File: config.mk
export PLATFORM = asap7
export DESIGN_NAME = exe_05_input_conditioner
export DESIGN_NICKNAME = d
export VERILOG_FILES = /design/src/rtl/exe_pkg.sv /design/src/rtl/exe_debounce_channel.sv /design/src/rtl/exe_05_input_conditioner.sv
export SDC_FILE = /design/constraint.sdc
export NUM_CORES = 1
export LEC_CHECK = 0
export BUFFER_PORTS_ARGS = -buffer_cell BUFx2_ASAP7_75t_R
export CAP_MARGIN = 20
export CORE_MARGIN = 1
export CORE_UTILIZATION = 54
export CORNER = TC
export CTS_CLUSTER_DIAMETER = 20
export DETAILED_ROUTE_END_ITERATION = 8
export PLACE_DENSITY = 0.9
export SYNTH_ARGS = -nofsm -noshare
export SYNTH_HDL_FRONTEND = slang
export SYNTH_HIERARCHICAL = 1
export SYNTH_MINIMUM_KEEP_SIZE = 0
export SYNTH_SLANG_ARGS = --single-unit
File: constraint.sdc
# times in ps, capacitances in fF
create_clock -name i_clk -period 260 [get_ports i_clk]
set_clock_uncertainty 20 [all_clocks]
set_input_delay 78 -clock i_clk [delete_from_list [all_inputs] [get_ports i_clk]]
set_output_delay 78 -clock i_clk [all_outputs]
set_load 2 [all_outputs]
File: src/rtl/exe_pkg.sv
// Shared definitions for the exe_0x input-conditioning / logic blocks.
//   EXE_N_IN             - number of conditioned input channels
//   EXE_DEBOUNCE_DEFAULT - default debounce threshold in clock cycles
//   exe_in_vec_t         - one bit per channel (raw, clean and pulse vectors)
package exe_pkg;

    localparam int EXE_N_IN             = 3;
    localparam int EXE_DEBOUNCE_DEFAULT = 4;

    typedef logic [EXE_N_IN-1:0] exe_in_vec_t;

endpackage

File: src/rtl/exe_debounce_channel.sv
// One input channel: synchroniser chain, debounce counter, clean level and
// registered edge pulses.
//   i_clk   - system clock, rising edge
//   i_rst   - synchronous active-high reset
//   i_raw   - asynchronous raw level
//   o_clean - debounced level
//   o_rise  - 1-cycle pulse on clean 0->1
//   o_fall  - 1-cycle pulse on clean 1->0
//   o_idle  - no pending change (counter at 0 and synchronised level == clean)
module exe_debounce_channel #(
    parameter int SYNC_STAGES     = 2,
    parameter int DEBOUNCE_CYCLES = 4
) (
    input  logic i_clk,
    input  logic i_rst,
    input  logic i_raw,
    output logic o_clean,
    output logic o_rise,
    output logic o_fall,
    output logic o_idle
);

    localparam int             CW      = $clog2(DEBOUNCE_CYCLES);
    localparam logic [CW-1:0]  CNT_MAX = CW'(DEBOUNCE_CYCLES - 1);

    logic [SYNC_STAGES-1:0] r_sync;
    logic [CW-1:0]          r_cnt;
    logic                   r_clean;
    logic                   r_rise;
    logic                   r_fall;
    logic                   w_sync_q;

    assign w_sync_q = r_sync[SYNC_STAGES-1];

    always_ff @(posedge i_clk) begin
        if (i_rst) begin
            r_sync  <= '0;
            r_cnt   <= '0;
            r_clean <= 1'b0;
            r_rise  <= 1'b0;
            r_fall  <= 1'b0;
        end else begin
            // plain FF chain, bit 0 samples the asynchronous input
            r_sync <= {r_sync[SYNC_STAGES-2:0], i_raw};
            r_rise <= 1'b0;
            r_fall <= 1'b0;
            if (w_sync_q == r_clean) begin
                // agreement (or glitch ended): restart the count from zero
                r_cnt <= '0;
            end else if (r_cnt == CNT_MAX) begin
                // threshold reached: accept level, pulse lands with it
                r_clean <= w_sync_q;
                r_cnt   <= '0;
                r_rise  <= w_sync_q;
                r_fall  <= ~w_sync_q;
            end else begin
                r_cnt <= r_cnt + 1'b1;
            end
        end
    end

    assign o_clean = r_clean;
    assign o_rise  = r_rise;
    assign o_fall  = r_fall;
    assign o_idle  = (r_cnt == '0) && (w_sync_q == r_clean);

endmodule

File: src/rtl/exe_05_input_conditioner.sv
// Synchronises and debounces N_IN raw switch/button inputs ahead of the
// exe_04 logic block; o_clean_out[i] drives downstream in(i+1).
//   i_clk        - system clock, rising edge
//   i_rst        - synchronous active-high reset
//   i_raw_in     - asynchronous raw inputs
//   o_clean_out  - debounced levels
//   o_rise_pulse - 1-cycle pulse per channel on clean 0->1
//   o_fall_pulse - 1-cycle pulse per channel on clean 1->0
//   o_stable     - high when no channel has a pending change
module exe_05_input_conditioner
    import exe_pkg::*;
#(
    parameter int N_IN            = EXE_N_IN,
    parameter int SYNC_STAGES     = 2,
    parameter int DEBOUNCE_CYCLES = EXE_DEBOUNCE_DEFAULT
) (
    input  logic            i_clk,
    input  logic            i_rst,
    input  logic [N_IN-1:0] i_raw_in,
    output logic [N_IN-1:0] o_clean_out,
    output logic [N_IN-1:0] o_rise_pulse,
    output logic [N_IN-1:0] o_fall_pulse,
    output logic            o_stable
);

    logic [N_IN-1:0] w_idle;

    for (genvar g = 0; g < N_IN; g++) begin : g_ch
        exe_debounce_channel #(
            .SYNC_STAGES     (SYNC_STAGES),
            .DEBOUNCE_CYCLES (DEBOUNCE_CYCLES)
        ) u_ch (
            .i_clk   (i_clk),
            .i_rst   (i_rst),
            .i_raw   (i_raw_in[g]),
            .o_clean (o_clean_out[g]),
            .o_rise  (o_rise_pulse[g]),
            .o_fall  (o_fall_pulse[g]),
            .o_idle  (w_idle[g])
        );
    end

    // purely from registered state, so no raw_in-to-output path
    assign o_stable = &w_idle;

endmodule

==> results.md, run 1 <==
* Clock insertion delay at the later pin of the skew report at approximately 47 ps
* Worst rel slew slack at 84.52%
* # port buffers at 14
* Post-route cell area at between 15 and 20 um^2
* Post-Synthesis Mean Instance Area at 0.1453 um^2
* Starting Density at 55.88%
* Final net count at 126
* Placed Cells at 137
* Slew Limit Fails at 0
* Post-Layout Cell Count at 154
* Multi-input gate area at 4.695 um^2
* Max_cap viols at 0
* Number of global-route vias before repair at roughly 750
* Antenna fix cells at 0
* Pleak at 16.82 nW
* Post-Syn Nets at 87
* Clock slew at reported path FFs at ~35 ps
* Fillers at 103
* Crit path launch type: flip-flop
* CTS tree: done
* Critical path fanouts, max at 2
* Final ANT Viol Nets at 0
* Sequential power share at 63.4%
* Internal power at 0.1185 mW
* Xor-xnor portion of the synthesized cell area at 8.813%
* DRT iter0 DRCs at 10
* Ports at 15
* Arrival time at the worst endpoint at 207 ps
* # rows at 17
* First-pass GRT wire length at 311 um
* Routability cong. at 0.4879
* GRT overflow at 0
* Slew @ Worst Pin at 49.54 ps
* Compound-cell area share of the yosys netlist at 5.875%
* Pre-CTS setup slack at -2.980 ps
* Period utilization at 117.5%
* Status: complete, but fails checks
* CTS root buffer: BUFx2
* Switch share at 22.83%
* Final min period at 305.4 ps
* Synth top area cells: DFFHQNx1, AND3x1, XOR2x1
* Sequential area share after synthesis at 51.41%
* Die ar. at 44.84 um^2
* Yosys reg bits at 21
* Remaining DRCs at 0
* TritonCTS buffer count at 3
* Die Height at about 6.7 um
* Max IR drop VDD at 3.294 mV
* TritonRoute pass-1 iters at 2
* Pwr Density at 9547 nW/um^2
* Hold slack at 23.26 ps
* Final setup vio count at 4
* Final WS setup at -45.38 ps
* Top-count cell post-synth: DFFHQNx1
* F_max at 3275 MHz
* Simple-gate area share of the yosys netlist at between 20 and 25%
* Worst hold path type: in -> reg
* Largest net degree at the start of global routing at 12
* Routed wire per std cell at 1.182 um
* Failing checks: setup timing
* Synth top cells by count: DFFHQNx1, INVx1, AND3x1, NOR2x1, XOR2x1
* Synthesis Warnings at 35
* Vias at between 700 and 800
* CP Data Required Time at 162 ps
* Adder-Cell Fraction of Synth Area at 0%
* Largest family of logic cells by synthesized area: simple AND/OR/NAND/NOR gates
* Post-synthesis async set-or-reset flop share at 0%
* Number of vias per cell at ~5
* RSZ-0062 raised after global routing: yes
* Synth top area share at 51.41%
* DP HPWL at 133.3 um
* Layout area overhead at 35.00%
* H-tree depth at 1
* Routed Wire Length at 182 um
* Dpl cell area at 14.36 um^2
* Bufs on Longest Clock Path at 2
* Synth area leader: DFFHQNx1
* Synthesized area at 11.91 um^2
* Mapped Cells at between 80 and 90
* Clock network power share at ~29%
* Worst Setup End Kind: output pin
* Combinational share of power at 8.0%
* Critical setup path kind: reg -> out
* Finished Core Util at 75.44%
* Hold buffers post-CTS at 0
* Share of cells above drive strength 1 at around 45%
* Register area at 6.124 um^2
* CORE AREA at 21.32 um^2
* Die X at 6.696 um
* Most used flip-flop cell after synthesis: DFFHQNx1
* Overall Global Routing Usage at 5.707%
* Cell variety after synth at 13
* Clk sinks at 21
* Switch Pwr at 0.03505 mW
* Hold Fails Final Rpt at 0
## power groups by stage
stage               sequential [mW]  combinational, mW  clock, mW
global placement              0.102             0.0103          0
finish                       0.0973             0.0124     0.0439
CTS                          0.0973             0.0124     0.0443
floorplan                     0.102            0.00715          0
global route                 0.0973             0.0130     0.0467
detailed placement            0.102             0.0105          0
## cells in the final DEF (no fill, tap or decap)
master,count
AND3x1,12
NAND2x1,3
INVx2,2
OA211x2,3
BUFx2,14
BUFx3,24
INVx3,1
INVx1,12
NOR2x1,6
XOR2x1,6
AND2x2,3
BUFx6f,3
OR2x2,3
NOR3x1,3
OAI21x1,3
DFFHQNx1,21
AND3x2,1
## what timing repair did
item	4_1_cts	5_1_grt
setup buffers	9	4
resized for setup	10	1
endpoints found under the setup margin	4	4
pin swaps	4	2
## cells by family after synthesis
logic type | Yosys count
flip-flops | 21
XOR/XNOR | 6
AND/OR/NAND/NOR | 31
AO/OA/AOI/OAI | 6
buffers and inverters | 18
## critical path: stages, from the launching register on
cell and delay [ps]:
DFFHQNx1 66, XOR2x1 33, NOR2x1 14, AND3x2 30, BUFx6f 17
## per-layer routing
metal / vias up / share of wire, % / wire length, um / GRT usage, %
M1: 319 / - / - / -
M2: 403 / 40 / 72 / 10.60
M3: 34 / 48 / 87 / 11.51
M4: 9 / 7.7 / 14 / 2.624
M5: 0 / 3.8 / 7 / 3.383
M6: 0 / 0 / 0 / 0
M7: - / 0 / 0 / 0
## worst paths after layout
check,startpoint,to,slack [ps],depth (start not counted)
worst max-delay path,g_ch[2].u_ch/o_clean,o_stable,-45,4
worst min-delay path,i_raw_in[2],g_ch[2].u_ch/r_sync[0],23,2
worst max register to register,g_ch[2].u_ch/o_clean,g_ch[2].u_ch/o_clean,69,5
worst min register to register,g_ch[2].u_ch/r_sync[0],g_ch[2].u_ch/r_sync[1],28,1
## sequential cells by signal (all words and copies together), names as in the netlist
| signal | flops |
|---|---|
| g_ch.u_ch/o_fall | 3 |
| g_ch.u_ch/r_cnt | 6 |
| g_ch.u_ch/o_rise | 3 |
| g_ch.u_ch/r_sync | 6 |
| g_ch.u_ch/o_clean | 3 |
## layout make-up
cell class                      count  area share, %
Sequential cell                    21          38.08
Multi-Input combinational cell     43          29.19
Timing Repair Buffer               37          20.31
Tap cell                           34          6.165
Inverter                           15          4.442
Clock buffer                        4          1.813
## metrics by stage
step | power, mW | setup TNS, ps
after global routing | 0.1570 | -80.29
after CTS | 0.1540 | -54.40
after global placement | 0.1119 | 0
after detailed placement | 0.1121 | -2.980
final | 0.1535 | -53.51
after floorplan | 0.1087 | 0
Note: power is estimated with default switching activity, not from simulation.
==> run 2, diff against run 1 <==
--- a/config.mk
+++ b/config.mk
@@ -10,6 +10,7 @@
 export CORE_MARGIN = 1
 export CORE_UTILIZATION = 54
 export CORNER = TC
+export CTS_BUF_LIST = BUFx16f_ASAP7_75t_R
 export CTS_CLUSTER_DIAMETER = 20
 export DETAILED_ROUTE_END_ITERATION = 8
 export PLACE_DENSITY = 0.9
==> run 2 against run 1 <==
  * The run still ends with setup timing unresolved
  * Largest power group is now clock
  * Worst hold slack improved by 6.3 ps
  * Critical path type unchanged
  * First-iteration DRC count increased by 60%
  * Total power increased by 48%
  * Die area unchanged
  * Largest cell class unchanged
  * Critical path depth unchanged
  * Utilization decreased by 0.14 points
==> results.md, run 2 (synthesis gave the netlist of run 1 again) <==
* DP HPWL at 133.3 um (unchanged)
* F_max at 3461 MHz (was 3275 MHz)
* CTS tree: done (unchanged)
* CP delay by family, top: flip-flops (unchanged)
* RSZ-0062 raised after global routing: yes (unchanged)
* Antenna fix cells at 0 (unchanged)
* Pleak at 16.00 nW (was 16.82 nW)
* Commonest non-fill, non-tap cells in the layout: DFFHQNx1, BUFx3, INVx1, BUFx2, AND3x1 (was BUFx3, DFFHQNx1, BUFx2, INVx1, AND3x1)
* Max_cap viols at 0 (unchanged)
* Final setup vio count at 1 (was 4)
* Vias at 724 (was 765)
* # rows at 17 (unchanged)
* Period utilization at 111.1% (was 117.5%)
* Routed wire per std cell at 1.291 um (was 1.182 um)
* Critical-path cell list: XOR2x1 -> NOR2x1 -> AND3x2 -> BUFx6f (unchanged)
* Final net count at 120 (was 126)
* Critical Path Max Stage Delay at 57 ps (was 66 ps)
* Reg-to-reg slack, setup at 88 ps (was 69 ps)
* Pwr Density at 14160 nW/um^2 (was 9547 nW/um^2)
* Ports at 15 (unchanged)
* Status: complete, but fails checks (unchanged)
* H-tree depth at 1 (unchanged)
* Bufs on Longest Clock Path at 2 (unchanged)
* Max IR drop VDD at 6.005 mV (was 3.294 mV)
* Dpl cell area at 14.36 um^2 (unchanged)
* CORE AREA at 21.32 um^2 (unchanged)
* Number of vias per cell at 4.892 (was 4.968)
* Die ar. at 44.84 um^2 (unchanged)
* Hold buffers post-CTS at 0 (unchanged)
* Worst hold path type: reg -> reg (was in -> reg)
* Largest regs: g_ch.u_ch/r_cnt x6, g_ch.u_ch/r_sync x6 (unchanged)
* Clk sinks at 21 (unchanged)
* Routed Wire Length at 191 um (was 182 um)
* Combinational share of power at 5.7% (was 8.0%)
* Pre-CTS setup slack at -2.980 ps (unchanged)
* DRT iter0 DRCs at 16 (was 10)
* Number of global-route vias before repair at 744 (was 752)
* CTS root buffer: BUFx16f (was BUFx2)
* Most common cell after layout, fill and taps aside: DFFHQNx1 (was BUFx3)
* Die Height at 6.696 um (unchanged)
* Slew Limit Fails at 0 (unchanged)
* TritonRoute pass-1 iters at 2 (unchanged)
* Hold Fails Final Rpt at 0 (unchanged)
* Clock slew at reported path FFs at 10 ps (was 35 ps)
* Remaining DRCs at 0 (unchanged)
* Worst-path cell with the longest stage delay: DFFHQNx1 (unchanged)
* Sequential power share at 43.8% (was 63.4%)
* Layout area overhead at 34.76% (was 35.00%)
* Clock insertion delay at the later pin of the skew report at 36 ps (was 47 ps)
* Post-route cell area at 16.05 um^2 (was 16.08 um^2)
* Share of cells above drive strength 1 at 38.60% (was 45.00%)
* GRT overflow at 0 (unchanged)
* Switch share at 18.24% (was 22.83%)
* CP Data Required Time at 162 ps (about the same)
* Clock network power share at 50.5% (was 28.6%)
* Pwr Total at 0.2273 mW (was 0.1535 mW)
* Critical path fanouts, max at 2 (unchanged)
* TritonCTS buffer count at 3 (unchanged)
* # port buffers at 14 (unchanged)
* Routability cong. at 0.4879 (unchanged)
* Min-delay src: g_ch[2].u_ch/r_sync[0] (was i_raw_in[2])
* Final WS setup at -28.96 ps (was -45.38 ps)
* Crit path launch type: flip-flop (unchanged)
* Worst rel slew slack at 84.49% (was 84.52%)
* Multi-input gate area at 4.695 um^2 (unchanged)
* Final min period at 289.0 ps (was 305.4 ps)
* Register area at 6.124 um^2 (unchanged)
* Switch Pwr at 0.04146 mW (was 0.03505 mW)
* Fillers at 105 (was 103)
* Internal power at 0.1859 mW (was 0.1185 mW)
* Critical setup path kind: reg -> out (unchanged)
* CP bufs+invs at 1 (unchanged)
* Final ANT Viol Nets at 0 (unchanged)
* FF-to-FF Start: g_ch[1].u_ch/o_clean (was g_ch[2].u_ch/o_clean)
* Arrival time at the worst endpoint at 191 ps (was 207 ps)
* Die X at 6.696 um (unchanged)
* Slew @ Worst Pin at 49.62 ps (was 49.54 ps)
* Failing checks: setup timing (unchanged)
* Largest net degree at the start of global routing at 12 (unchanged)
* Overall Global Routing Usage at 5.979% (was 5.707%)
* Starting Density at 55.88% (unchanged)
* First-pass GRT wire length at 319 um (was 311 um)
* Worst Setup End Kind: output pin (unchanged)
* Crit path launch: g_ch[2].u_ch/r_sync[1] (was g_ch[2].u_ch/o_clean)
[run 2: changes by cell type in the layout (fill, tap and decap cells not counted), sizes merged]
cell	change
INV	+1
BUF	-7
[run 2: layout make-up]
| cell class | instances | share of cell area [%] |
|---|---|---|
| clock buffers | 3 | 5.995 |
| clock inverters | 1 | 0.2725 |
| inverters | 15 | 4.087 |
| multi-input cells | 43 | 29.25 |
| flip-flops and latches | 21 | 38.15 |
| well taps | 34 | 6.176 |
| repair buffers | 31 | 16.08 |
[run 2: power by group through the flow]
stage                     clock, mW  combinational [mW]  sequential [mW]
after global routing          0.119              0.0135           0.0994
after global placement            0              0.0103            0.102
final                         0.115              0.0130           0.0995
after CTS                     0.116              0.0120           0.0995
after detailed placement          0              0.0105            0.102
after floorplan                   0             0.00715            0.102
[run 2: through the flow]
stage	utilization [%]	setup TNS, ps	hold WS, ps	instances
2_1_floorplan	-	0	27.69	82
3_3_place_gp	67.37	0	29.29	137
3_5_place_dp	67.37	-2.980	29.38	137
4_1_cts	74.21	-27.33	29.50	146
5_1_grt	75.31	-32.80	31.39	148
6_report	75.31	-28.96	29.58	148
[run 2: worst paths after layout]
| check | end | cells after the start |
|---|---|---|
| worst max-delay path | o_stable | 4 |
| worst min-delay path | g_ch[2].u_ch/r_sync[1] | 1 |
| worst max register to register | g_ch[1].u_ch/o_clean | 4 |
| worst min register to register | g_ch[2].u_ch/r_sync[1] | 1 |
[run 2: per-layer routing]
layer | track usage [%] | up-vias | wire, um
M7 | 0 | - | 0
M6 | 0 | 0 | 0
M5 | 3.383 | 0 | 7
M4 | 2.721 | 7 | 16
M3 | 12.62 | 31 | 94
M2 | 10.61 | 379 | 73
M1 | - | 307 | -
[run 2: what timing repair did]
action / in CTS / in global routing
pin swaps: 4 / 3
setup buffers: 5 / 2
endpoints found under the setup margin: 1 / 2
resized for setup: 1 / 1
==> run 3, diff against run 2 <==
--- a/config.mk
+++ b/config.mk
@@ -13,7 +13,7 @@
 export CTS_BUF_LIST = BUFx16f_ASAP7_75t_R
 export CTS_CLUSTER_DIAMETER = 20
 export DETAILED_ROUTE_END_ITERATION = 8
-export PLACE_DENSITY = 0.9
+export PLACE_DENSITY = 0.83
 export SYNTH_ARGS = -nofsm -noshare
 export SYNTH_HDL_FRONTEND = slang
 export SYNTH_HIERARCHICAL = 1
==> run 3 against run 2 <==
  * The run still ends with setup timing unresolved
  * Global-route usage fell by 0.43 points
  * Utilization fell by 1.0 points
  * Sequential power barely moved
  * Critical endpoint unchanged
  * Largest power group unchanged
==> results.md, run 3 (synthesis gave the netlist of run 1 again) <==
* CTS root buffer: BUFx16f (unchanged)
* Overall Global Routing Usage at 5.544% (was 5.979%)
* Share of cells above drive strength 1 at 38.39% (was 38.60%)
* Largest net degree at the start of global routing at 13 (was 12)
* DRT iter0 DRCs at 9 (was 16)
* Starting Density at 55.88% (unchanged)
* Pleak at 15.59 nW (was 16.00 nW)
* Worst rel slew slack at 85.04% (was 84.49%)
* Hold Fails Final Rpt at 0 (unchanged)
* Commonest non-fill, non-tap cells in the layout: DFFHQNx1, BUFx3, INVx1, BUFx2, AND3x1 (unchanged)
* Worst-path cell with the longest stage delay: DFFHQNx1 (unchanged)
* # rows at 17 (unchanged)
* TritonRoute pass-1 iters at 2 (unchanged)
* Switch Pwr at 0.04223 mW (was 0.04146 mW)
* Largest regs: g_ch.u_ch/r_cnt x6, g_ch.u_ch/r_sync x6 (unchanged)
* Remaining DRCs at 0 (unchanged)
* Hold buffers post-CTS at 0 (unchanged)
* Fillers at 92 (was 105)
* CP delay by family, top: flip-flops (unchanged)
* Slew @ Worst Pin at 47.87 ps (was 49.62 ps)
* Number of vias per cell at 5.068 (was 4.892)
* Arrival time at the worst endpoint at 193 ps (was 191 ps)
* # port buffers at 14 (unchanged)
* Final net count at 118 (was 120)
* Sequential power share at 43.7% (was 43.8%)
* Clk sinks at 21 (unchanged)
* Critical Path Max Stage Delay at 61 ps (was 57 ps)
* Placed Cells at 139 (was 137)
* RSZ-0062 raised after global routing: yes (unchanged)
* Pre-CTS setup slack at 6.723 ps (was -2.980 ps)
* Final setup vio count at 1 (unchanged)
* Clock insertion delay at the later pin of the skew report at 37 ps (was 36 ps)
* Finished Core Util at 74.28% (was 75.31%)
* Bufs on Longest Clock Path at 2 (unchanged)
* CTS tree: done (unchanged)
* Pwr Density at 14360 nW/um^2 (was 14160 nW/um^2)
* Most common cell after layout, fill and taps aside: DFFHQNx1 (unchanged)
* Die Height at 6.696 um (unchanged)
* TritonCTS buffer count at 3 (unchanged)
* Worst hold path type: reg -> reg (unchanged)
* Vias at 740 (was 724)
* Routed wire per std cell at 1.212 um (was 1.291 um)
* H-tree depth at 1 (unchanged)
* Routed Wire Length at 177 um (was 191 um)
* Crit path launch type: flip-flop (unchanged)
* DP HPWL at 130.9 um (was 133.3 um)
* Final min period at 291.4 ps (was 289.0 ps)
* Failing checks: setup timing (unchanged)
* Ports at 15 (unchanged)
* Post-Layout Cell Count at 146 (was 148)
* Number of global-route vias before repair at 743 (was 744)
* Slew Limit Fails at 0 (unchanged)
* CP Data Required Time at 162 ps (about the same)
* Combinational share of power at 5.1% (was 5.7%)
* Worst Setup End Kind: output pin (unchanged)
* Routability cong. at 0.4904 (was 0.4879)
* First-pass GRT wire length at 306 um (was 319 um)
* Clock network power share at 51.1% (was 50.5%)
* GRT overflow at 0 (unchanged)
* Period utilization at 112.1% (was 111.1%)
* Layout area overhead at 32.92% (was 34.76%)
* CP bufs+invs at 1 (unchanged)
* Antenna fix cells at 0 (unchanged)
* Die X at 6.696 um (unchanged)
* Die ar. at 44.84 um^2 (unchanged)
* Critical setup path kind: reg -> out (unchanged)
* F_max at 3431 MHz (was 3461 MHz)
* CORE AREA at 21.32 um^2 (unchanged)
* Switch share at 18.58% (was 18.24%)
* Final ANT Viol Nets at 0 (unchanged)
* Critical-path cell list: XOR2x1 -> NOR2x1 -> AND3x2 -> BUFx3 (was XOR2x1 -> NOR2x1 -> AND3x2 -> BUFx6f)
* Final WS setup at -31.43 ps (was -28.96 ps)
* Clock slew at reported path FFs at 11 ps (was 10 ps)
* Status: complete, but fails checks (unchanged)
* Max_cap viols at 0 (unchanged)
* Critical path fanouts, max at 3 (was 2)
* Internal power at 0.1851 mW (was 0.1859 mW)
* Max IR drop VDD at 6.014 mV (was 6.005 mV)
run 3: cell types whose count changed in the layout (fill, tap and decap cells not counted):
cell    before  now
INVx2        0    1
BUFx3       17   16
INVx1       16   15
BUFx6f       1    0
run 3: what timing repair did:
action                     in CTS  in global routing
resized for setup               1                  0
setup buffers                   1                  2
setup endpoints to repair       1                  2
pin swaps                       4                  1
run 3: area by class of cell:
class                   instances  area (um^2)  share of cell area (%)
inverters                      15       0.6561                   4.144
clock inverters                 1      0.05832                  0.3683
clock buffers                   3       0.9623                   6.077
flip-flops and latches         21        6.124                   38.67
repair buffers                 29        2.347                   14.83
well taps                      34       0.9914                   6.262
multi-input cells              43        4.695                   29.65
run 3: per-stage QoR:
| stage | area (um^2) | TNS [ps] | power [mW] | hold slack [ps] |
|---|---|---|---|---|
| 3_3_place_gp | 14.54 | 0 | 0.1122 | 29.43 |
| 2_1_floorplan | 11.91 | 0 | 0.1087 | 27.69 |
| 3_5_place_dp | 14.54 | 0 | 0.1123 | 29.71 |
| 6_report | 15.83 | -31.43 | 0.2274 | 30.16 |
| 5_1_grt | 15.83 | -37.83 | 0.2318 | 31.08 |
| 4_1_cts | 15.66 | -29.34 | 0.2281 | 30.39 |
run 3: final timing paths:
| path | end | slack [ps] | startpoint | depth (start not counted) |
|---|---|---|---|---|
| worst min register to register | g_ch[1].u_ch/r_sync[1] | 30 | g_ch[1].u_ch/r_sync[0] | 1 |
| worst min-delay path | g_ch[1].u_ch/r_sync[1] | 30 | g_ch[1].u_ch/r_sync[0] | 1 |
| worst max register to register | g_ch[2].u_ch/r_cnt[1] | 88 | g_ch[2].u_ch/r_sync[1] | 3 |
| worst max-delay path | o_stable | -31 | g_ch[2].u_ch/r_sync[1] | 4 |
run 3: routing by layer:
metal  track usage (%)  part of all wire, %  wire, um
M2               10.40                   35        62
M3               11.29                   51        91
M7                   0                    0         0
M6                   0                    0         0
M4               2.332                  7.9        14
M5               3.284                  4.5         8
run 3: power by group through the flow:
stage	Clock [mW]	Sequential [mW]	Combinational (mW)
after floorplan	0	0.102	0.00715
final	0.116	0.0994	0.0117
after CTS	0.117	0.0995	0.0114
after global placement	0	0.102	0.0107
after global routing	0.120	0.0993	0.0122
after detailed placement	0	0.102	0.0108
run 3: worst reg2reg max path: cells and delay by family (launching register included):
kind                   cells  stage delay (ps)
flip-flops                 1               62
XOR/XNOR                   1               31
AND/OR/NAND/NOR            1               23
buffers and inverters      1               22
